File: config.mk
export PLATFORM = asap7
export DESIGN_NAME = goldschmidt_ctrl
export DESIGN_NICKNAME = d
export VERILOG_FILES = /design/src/rtl/goldschmidt_pkg.sv /design/src/rtl/gs_iter_counter.sv /design/src/rtl/goldschmidt_ctrl.sv
export SDC_FILE = /design/constraint.sdc
export NUM_CORES = 1
export LEC_CHECK = 0
export BUFFER_PORTS_ARGS = -buffer_cell BUFx4_ASAP7_75t_R
export CAP_MARGIN = 15
export CORE_MARGIN = 0.75
export CORE_UTILIZATION = 40
export CORNER = BC
export CTS_CLUSTER_DIAMETER = 20
export CTS_CLUSTER_SIZE = 8
export DETAILED_ROUTE_END_ITERATION = 12
export GPL_ROUTABILITY_DRIVEN = 0
export PLACE_DENSITY = 0.65
export SLEW_MARGIN = 20
export SYNTH_ARGS = -nofsm -noshare
export SYNTH_HDL_FRONTEND = slang
export SYNTH_SLANG_ARGS = --single-unit
File: constraint.sdc
# times in ps, capacitances in fF
create_clock -name clk -period 180 [get_ports clk]
set_input_delay 9 -clock clk [delete_from_list [all_inputs] [get_ports clk]]
set_output_delay 9 -clock clk [all_outputs]
set_load 3 [all_outputs]
File: src/rtl/goldschmidt_pkg.sv
// Shared types and constants for the Goldschmidt divider controller.
//   gs_state_t : controller state encoding
//   gs_ctrl_t  : registered control word driven onto the datapath
//   gs_decode  : Moore output decode for one state
package goldschmidt_pkg;

    localparam logic [1:0] SEL_IA_D = 2'b00;
    localparam logic [1:0] SEL_IA_N = 2'b01;
    localparam logic [1:0] SEL_K_D  = 2'b10;
    localparam logic [1:0] SEL_K_N  = 2'b11;

    localparam logic SEL_K_IA = 1'b1;
    localparam logic SEL_K_FB = 1'b0;

    typedef enum logic [2:0] {
        GS_IDLE   = 3'd0,
        GS_INIT_D = 3'd1,
        GS_INIT_N = 3'd2,
        GS_ITER_D = 3'd3,
        GS_ITER_N = 3'd4,
        GS_DONE   = 3'd5
    } gs_state_t;

    typedef struct packed {
        logic       busy;
        logic       done;
        logic       load_n;
        logic       load_d;
        logic [1:0] sel_nd;
        logic       sel_k;
    } gs_ctrl_t;

    // Control word for a state; IDLE/DONE keep the IA selects parked.
    function automatic gs_ctrl_t gs_decode(input gs_state_t s);
        gs_ctrl_t c;
        c.busy   = 1'b0;
        c.done   = 1'b0;
        c.load_n = 1'b0;
        c.load_d = 1'b0;
        c.sel_nd = SEL_IA_D;
        c.sel_k  = SEL_K_IA;
        case (s)
            GS_INIT_D: begin
                c.busy   = 1'b1;
                c.load_d = 1'b1;
            end
            GS_INIT_N: begin
                c.busy   = 1'b1;
                c.load_n = 1'b1;
                c.sel_nd = SEL_IA_N;
            end
            GS_ITER_D: begin
                c.busy   = 1'b1;
                c.load_d = 1'b1;
                c.sel_nd = SEL_K_D;
                c.sel_k  = SEL_K_FB;
            end
            GS_ITER_N: begin
                c.busy   = 1'b1;
                c.load_n = 1'b1;
                c.sel_nd = SEL_K_N;
                c.sel_k  = SEL_K_FB;
            end
            GS_DONE: c.done = 1'b1;
            default: ;
        endcase
        return c;
    endfunction

endpackage

File: src/rtl/gs_iter_counter.sv
// Refinement-pair counter for the Goldschmidt controller.
//   clk, rst_n : clock, async active-low reset
//   clr        : synchronous clear to 0 (priority over en)
//   en         : count one completed K pair; saturates at NUM_ITER
//   last_c     : count == NUM_ITER-1, i.e. the current pair is the final one
module gs_iter_counter #(
    parameter int unsigned NUM_ITER = 4
) (
    input  logic clk,
    input  logic rst_n,
    input  logic clr,
    input  logic en,
    output logic last_c
);

    localparam int unsigned CNT_W = $clog2(NUM_ITER + 1);

    logic [CNT_W-1:0] count;

    // Saturating count so a stray enable can never wrap back to zero.
    always_ff @(posedge clk or negedge rst_n) begin
        if (!rst_n) begin
            count <= '0;
        end else if (clr) begin
            count <= '0;
        end else if (en && (count != CNT_W'(NUM_ITER))) begin
            count <= count + CNT_W'(1);
        end
    end

    assign last_c = (count == CNT_W'(NUM_ITER - 1));

endmodule

File: src/rtl/goldschmidt_ctrl.sv
// Sequencing controller for the Goldschmidt divider datapath.
//   clk, reset  : clock, async active-low reset
//   start       : begin a division (honoured in IDLE and DONE only)
//   abort       : synchronous cancel back to IDLE, highest priority
//   busy        : high INIT_D through the last ITER_N
//   done        : one-cycle pulse while datapath result holds the quotient
//   load_regN/D : datapath register captures (never both high)
//   sel_ND_mux  : operand select (IA*D, IA*N, K*D, K*N)
//   sel_K_mux   : 1 = IA multiplier, 0 = K = 2 - D feedback
module goldschmidt_ctrl
    import goldschmidt_pkg::*;
#(
    parameter int unsigned NUM_ITER = 4
) (
    input  logic       clk,
    input  logic       reset,
    input  logic       start,
    input  logic       abort,
    output logic       busy,
    output logic       done,
    output logic       load_regN,
    output logic       load_regD,
    output logic [1:0] sel_ND_mux,
    output logic       sel_K_mux
);

    gs_state_t state;
    gs_state_t state_next;
    gs_ctrl_t  ctrl;
    logic      cnt_clr;
    logic      cnt_en;
    logic      last_c;

    gs_iter_counter #(
        .NUM_ITER (NUM_ITER)
    ) u_iter_counter (
        .clk    (clk),
        .rst_n  (reset),
        .clr    (cnt_clr),
        .en     (cnt_en),
        .last_c (last_c)
    );

    // Next-state logic; abort overrides every other transition.
    always_comb begin
        state_next = state;
        cnt_clr    = 1'b0;
        cnt_en     = 1'b0;
        case (state)
            GS_IDLE:   if (start) state_next = GS_INIT_D;
            GS_INIT_D: state_next = GS_INIT_N;
            GS_INIT_N: begin
                cnt_clr    = 1'b1;
                state_next = GS_ITER_D;
            end
            GS_ITER_D: state_next = GS_ITER_N;
            GS_ITER_N: begin
                cnt_en     = 1'b1;
                state_next = last_c ? GS_DONE : GS_ITER_D;
            end
            GS_DONE:   state_next = start ? GS_INIT_D : GS_IDLE;
            default:   state_next = GS_IDLE;
        endcase
        if (abort) begin
            state_next = GS_IDLE;
        end
    end

    // State register plus the control word registered from the next state,
    // so outputs are glitch-free yet track the current state exactly.
    always_ff @(posedge clk or negedge reset) begin
        if (!reset) begin
            state <= GS_IDLE;
            ctrl  <= gs_decode(GS_IDLE);
        end else begin
            state <= state_next;
            ctrl  <= gs_decode(state_next);
        end
    end

    assign busy       = ctrl.busy;
    assign done       = ctrl.done;
    assign load_regN  = ctrl.load_n;
    assign load_regD  = ctrl.load_d;
    assign sel_ND_mux = ctrl.sel_nd;
    assign sel_K_mux  = ctrl.sel_k;

endmodule

==> flow_summary.toml, run 1 <==
[outcome]
status = "complete, no violations"

[detailed_routing]
post-route-drc-count = 0
detail_route.wl_per_cell_um = 1.14
num_vias = 652
postRouteAntennaNets = 0
drt_pass1_iterations = 2
detail_route.wirelength_um = 146
detailedRoute.firstIterationViolations = 10
detail_route.vias_per_cell = 5.09

[grt]
grt_remaining_overflow = 0
gr-usage-m3_pct = 9.54
grt_pass1_vias = 617
largest_net_degree_at_the_start_of_global_routing = 13
gr-usage-m2_pct = 10.7
global_route_wire_length_before_repair_um = 257
globalRouteTotalUtil_pct = 5.10
gr-max-usage-layer = "M2"
grt_util_m4_pct = 1.54

[die]
core_area_um2 = 22.1
ios = 11
die_h_um = 6.36
die_area_um2 = 40.5
placementRows = 17
fp.dieW_um = 6.36
floorplan.initialDensity_pct = 42.9

[sta]
relative_slew_margins_pct = 80.5
report.final.setup_viol = 0
number_of_endpoints_with_negative_hold_slack_in_the_final_report = 0
report.final.slew_viol_count = 0
final.min_clock_period_ps = 163
timing.fmax_ghz = 6.13
fin_setup_tns_ps = 0
finClkSkew_ps = 2.03
min_period_over_period_pct = 90.6
grt_setup_unrepaired = "false"
timing.hold.ws_ps = 2.63
worst_pin_slew_ps = 62.4

[clock_tree]
cts_inserted_buffers = 3
cts-root-buf = "BUFx2_ASAP7_75t_R"
clock_path_buffers = 2
ctsResizeCount = 0
worst_path_clk_slew_ps = 15
clock_latency_late_sink_ps = 29
clock_sinks = 12
htreeDepth = 1
clock_tree_from_tritoncts = "built"

[synth]
yosysUniqueCellTypes = 25
post-synth-top-area-cell = "DFFASRHQNx1_ASAP7_75t_R"
synthCells = 68
synth.yosys.seq_area_share_pct = 48.1
ys_ff_latch = 12
synthFlopType = "DFFASRHQNx1_ASAP7_75t_R"
synth.area.top_cells = "DFFASRHQNx1_ASAP7_75t_R (48%), AO21x1_ASAP7_75t_R (8.3%), INVx1_ASAP7_75t_R (5.5%)"
syn_area_um2 = 9.46
synthArstFlopShare_pct = 100
portion_of_synthesized_cell_area_occupied_by_the_leading_cell_type_pct = 48.1
ys_warnings = 1
synth.avg_cell_area_um2 = 0.139

[critical_path]
end_kind = "flip-flop"
slowest_stage_cell_on_the_critical_path = "DFFASRHQNx1_ASAP7_75t_R"
cpPeakStageDelay_ps = 62
worstSetupStartpointType = "flip-flop"
timing.critical_path.depth = 5
rr_worst_depth = 5
crit_type = "reg -> reg"
cp_max_fo = 6
crit_arrival_ps = 181
worst-endpoint-required_ps = 198
path_buf_inv = 0
path_cells = "NAND2x2 > OR2x2 > AO21x1 > OA211x2 > NOR2x2"
cell_family_contributing_the_most_delay_on_the_critical_path = "flip-flops"

[run]
cap_violations = 0

[placed_design]
port_buffers = 10
placed_area_um2 = 11.8
dp_hpwl_um = 114

[final_layout]
flow.area_growth_from_synthesis_pct = 29.0
final_util_pct = 55.3
post_layout_net_count = 100
diodes = 0
post-route-cell-area_um2 = 12.2
share_of_final_layout_standard_cells_stronger_than_drive_strength_1_pct = 34.0

[power]
power.leakage_nw = 5.78
power.total_mw = 0.222
power.density_nw_per_um2 = 18200
peakVddDrop_uv = 4620

[hold_path]
hold_class = "in -> reg"
timing.hold.worst_path_depth = 3
[per-layer routing]
metal,wire length (um),up-vias
M3,70,34
M1,-,257
M4,13,5
M6,0,0
M5,6,0
M2,56,356
M7,0,-
[area by class of cell]
| cell class | count | area (um^2) |
|---|---|---|
| clock buffer | 3 | 0.219 |
| fill | 118 | 9.86 |
| inverter | 15 | 0.729 |
| multi-input combinational | 37 | 3.78 |
| sequential | 12 | 4.55 |
| tap | 34 | 0.991 |
| tie | 12 | 0.525 |
| timing repair buffer | 15 | 1.41 |
[flip-flops by register name (all words and copies together) (netlist names)]
register and count:
u_iter_counter.count 3, sel_K_mux 1, sel_ND_mux 2, done 1, state 3, busy 1, load_regD 1
[cell usage in the layout, fill, tap and decap left out, types with 2 or more instances in the layout]
cell type / instances
OA21x2_ASAP7_75t_R: 3
INVx2_ASAP7_75t_R: 2
OAI22x1_ASAP7_75t_R: 2
AND3x1_ASAP7_75t_R: 2
TIEHIx1_ASAP7_75t_R: 12
BUFx4_ASAP7_75t_R: 10
AO21x1_ASAP7_75t_R: 9
NAND2x1_ASAP7_75t_R: 3
BUFx2_ASAP7_75t_R: 6
NOR2x1_ASAP7_75t_R: 2
OR3x1_ASAP7_75t_R: 4
INVx1_ASAP7_75t_R: 12
AO22x1_ASAP7_75t_R: 2
DFFASRHQNx1_ASAP7_75t_R: 12
BUFx3_ASAP7_75t_R: 2
[cells in the mapped netlist, types with 2 or more instances]
cell                     number
OAI22x1_ASAP7_75t_R           2
BUFx6f_ASAP7_75t_R            2
INVx1_ASAP7_75t_R            12
OR3x1_ASAP7_75t_R             4
INVx2_ASAP7_75t_R             2
AO21x1_ASAP7_75t_R            9
DFFASRHQNx1_ASAP7_75t_R      12
OA21x2_ASAP7_75t_R            3
AO22x1_ASAP7_75t_R            2
NOR2x1_ASAP7_75t_R            2
NAND2x1_ASAP7_75t_R           3
AND3x1_ASAP7_75t_R            2
[where the power goes]
part | leakage (nW) | internal (mW) | total [mW] | switching, mW
registers | 1.29 | 0.0837 | 0.0976 | 0.0139
clock network | 0.130 | 0.0225 | 0.0519 | 0.0294
logic | 4.36 | 0.0367 | 0.0721 | 0.0354
total | 5.78 | 0.143 | 0.222 | 0.0787
[worst min-delay path, stage by stage]
cell	delay [ps]
BUFx2_ASAP7_75t_R	10
BUFx4_ASAP7_75t_R	18
NOR2x2_ASAP7_75t_R	8
[through the flow]
step	instances	worst slack [ps]
floorplan	79	27.0
global placement	122	21.0
detailed placement	122	18.2
CTS	128	17.6
global route	128	13.7
finish	128	16.9
[path summary, 6_finish.rpt]
path,slack (ps),endpoint,start
worst max-delay path,17,state[1]$_DFF_PN0_,state[1]$_DFF_PN0_
worst min-delay path,3,state[1]$_DFF_PN0_,abort
worst max register to register,17,state[1]$_DFF_PN0_,state[1]$_DFF_PN0_
worst min register to register,58,u_iter_counter.count[1]$_DFFE_PN0P_,u_iter_counter.count[1]$_DFFE_PN0P_
max in group asynchronous,148,sel_K_mux$_DFF_PN1_,reset
min in group asynchronous,8,u_iter_counter.count[2]$_DFFE_PN0P_,reset
[kinds of logic after synthesis]
family | after synthesis | share of synthesized area (%)
simple gates | 17 | 17.7
buf+inv | 18 | 11.6
other cells | 1 | 0.462
compound gates | 20 | 22.2
flops | 12 | 48.1
[what timing repair did]
item	in CTS	in global routing
endpoints found under the hold margin	13	0
hold buffers	3	0
setup buffers	0	0
No activity file was read; power rests on OpenSTA's default activity.
==> inputs of run 2 (changes only) <==
- CORE_UTILIZATION: 40 -> 50
- PLACE_DENSITY: 0.65 -> 0.77
==> run 2 against run 1 <==
Critical endpoint unchanged. Fmax rose by 0.17%. Final cell count fell by 2.3%. Register-to-register slack barely moved. Count of clock-buffer cells in the layout did not move.
==> flow_summary.toml, run 2 (synthesis results as in run 1) <==
[critical_path]
cp_max_fo = 6
end_kind = "flip-flop"
rr_worst_depth = 5
path_buf_inv = 0
worstSetupStartpointType = "flip-flop"
worst-endpoint-required_ps = 196
timing.critical_path.depth = 5
slowest_stage_cell_on_the_critical_path = "DFFASRHQNx1_ASAP7_75t_R"
crit_type = "reg -> reg"
cell_family_contributing_the_most_delay_on_the_critical_path = "flip-flops"
path_cells = "NAND2x2 > OR2x2 > AO21x1 > OA211x2 > NOR2x2"
cpPeakStageDelay_ps = 59
crit_arrival_ps = 179

[sta]
final.min_clock_period_ps = 163
min_period_over_period_pct = 90.4
fin_setup_tns_ps = 0
grt_setup_unrepaired = "false"
report.final.setup_viol = 0
timing.fmax_ghz = 6.14
report.final.slew_viol_count = 0
relative_slew_margins_pct = 81.6
number_of_endpoints_with_negative_hold_slack_in_the_final_report = 0
finClkSkew_ps = 1.73
worst_pin_slew_ps = 58.9

[die]
ios = 11
fp.dieW_um = 5.85
die_h_um = 5.85
floorplan.initialDensity_pct = 54.1
core_area_um2 = 17.5
die_area_um2 = 34.2
placementRows = 15

[clock_tree]
clock_path_buffers = 2
htreeDepth = 1
ctsResizeCount = 0
worst_path_clk_slew_ps = 15
clock_sinks = 12
cts_inserted_buffers = 3
post_cts.repair.setup_buffers = 0
cts-root-buf = "BUFx2_ASAP7_75t_R"
clock_latency_late_sink_ps = 29
clock_tree_from_tritoncts = "built"

[grt]
globalRouteTotalUtil_pct = 6.09
global_route_wire_length_before_repair_um = 262
largest_net_degree_at_the_start_of_global_routing = 13
grt_pass1_vias = 621
grt_remaining_overflow = 0

[detailed_routing]
num_vias = 664
detail_route.vias_per_cell = 5.31
detail_route.wl_per_cell_um = 1.18
drt_pass1_iterations = 2
detailedRoute.firstIterationViolations = 13
post-route-drc-count = 0
postRouteAntennaNets = 0
detail_route.wirelength_um = 147

[run]
cap_violations = 0

[placed_design]
dp_hpwl_um = 119
port_buffers = 10

[outcome]
status = "complete, no violations"

[final_layout]
post_layout_net_count = 101
flow.area_growth_from_synthesis_pct = 28.7
share_of_final_layout_standard_cells_stronger_than_drive_strength_1_pct = 34.7
diodes = 0
highest_count_cells_in_the_layout_ignoring_fill_and_taps = "INVx1_ASAP7_75t_R (12), DFFASRHQNx1_ASAP7_75t_R (12), TIEHIx1_ASAP7_75t_R (12), BUFx4_ASAP7_75t_R (10), AO21x1_ASAP7_75t_R (9)"
final_util_pct = 69.6

[power]
peakVddDrop_uv = 6990
power.density_nw_per_um2 = 18300
power.leakage_nw = 5.90

[hold_path]
timing.hold.worst_path_depth = 3
hold_class = "in -> reg"
run 2: cell types whose count changed in the layout (fill, tap and decap cells not counted), sizes merged:
cell | previous run | this run
BUF | 18 | 19
run 2: repair_timing:
item,4_1_cts,5_1_grt
hold endpoints to repair,13,0
endpoints found under the setup margin,0,0
hold buffers,3,0
run 2: worst paths after layout:
check / from / end / slack (ps)
worst min-delay path: abort / state[1]$_DFF_PN0_ / 4
min in group asynchronous: reset / done$_DFF_PN0_ / 7
worst min register to register: u_iter_counter.count[1]$_DFFE_PN0P_ / u_iter_counter.count[1]$_DFFE_PN0P_ / 59
max in group asynchronous: reset / sel_K_mux$_DFF_PN1_ / 148
worst max-delay path: state[0]$_DFF_PN0_ / state[1]$_DFF_PN0_ / 17
worst max register to register: state[0]$_DFF_PN0_ / state[1]$_DFF_PN0_ / 17
run 2: cell type report:
class                   instances  area, um^2
fillers                        91        5.32
flip-flops and latches         12        4.55
multi-input cells              37        3.78
repair buffers                 16        1.50
well taps                      30       0.875
inverters                      15       0.729
tie cells                      12       0.525
clock buffers                   3       0.219
run 2: power by group:
part | internal, mW | switching (mW) | leakage, nW
registers | 0.0837 | 0.0137 | 1.29
clock network | 0.0225 | 0.0298 | 0.130
logic | 0.0377 | 0.0360 | 4.48
run 2: metal layers:
layer  GRT usage [%]  routed length (um)  vias to the layer above
M7                 0                   0                        -
M2              13.7                  54                      364
M5              2.33                   3                        0
M3              11.4                  75                       33
M6                 0                   0                        0
M1                 -                   -                      259
M4              2.49                  13                        8
run 2: worst register-to-register path, delay by kind of cell, from the launching register on:
kind	cells	stage delay (ps)
and+or+nand+nor	3	42
DFF	1	59
AOI/OAI and AO/OA	2	48
run 2: per-stage QoR:
step	total power, mW	worst slack, ps	std cells	hold slack (ps)	cell area (um^2)
finish	0.223	17.2	125	3.52	12.2
global route	0.232	12.5	125	3.30	12.2
CTS	0.223	17.7	125	3.34	12.2
detailed placement	0.171	20.4	119	17.1	11.7
global placement	0.171	24.2	119	16.9	11.7
floorplan	0.154	27.0	79	-16.8	9.94
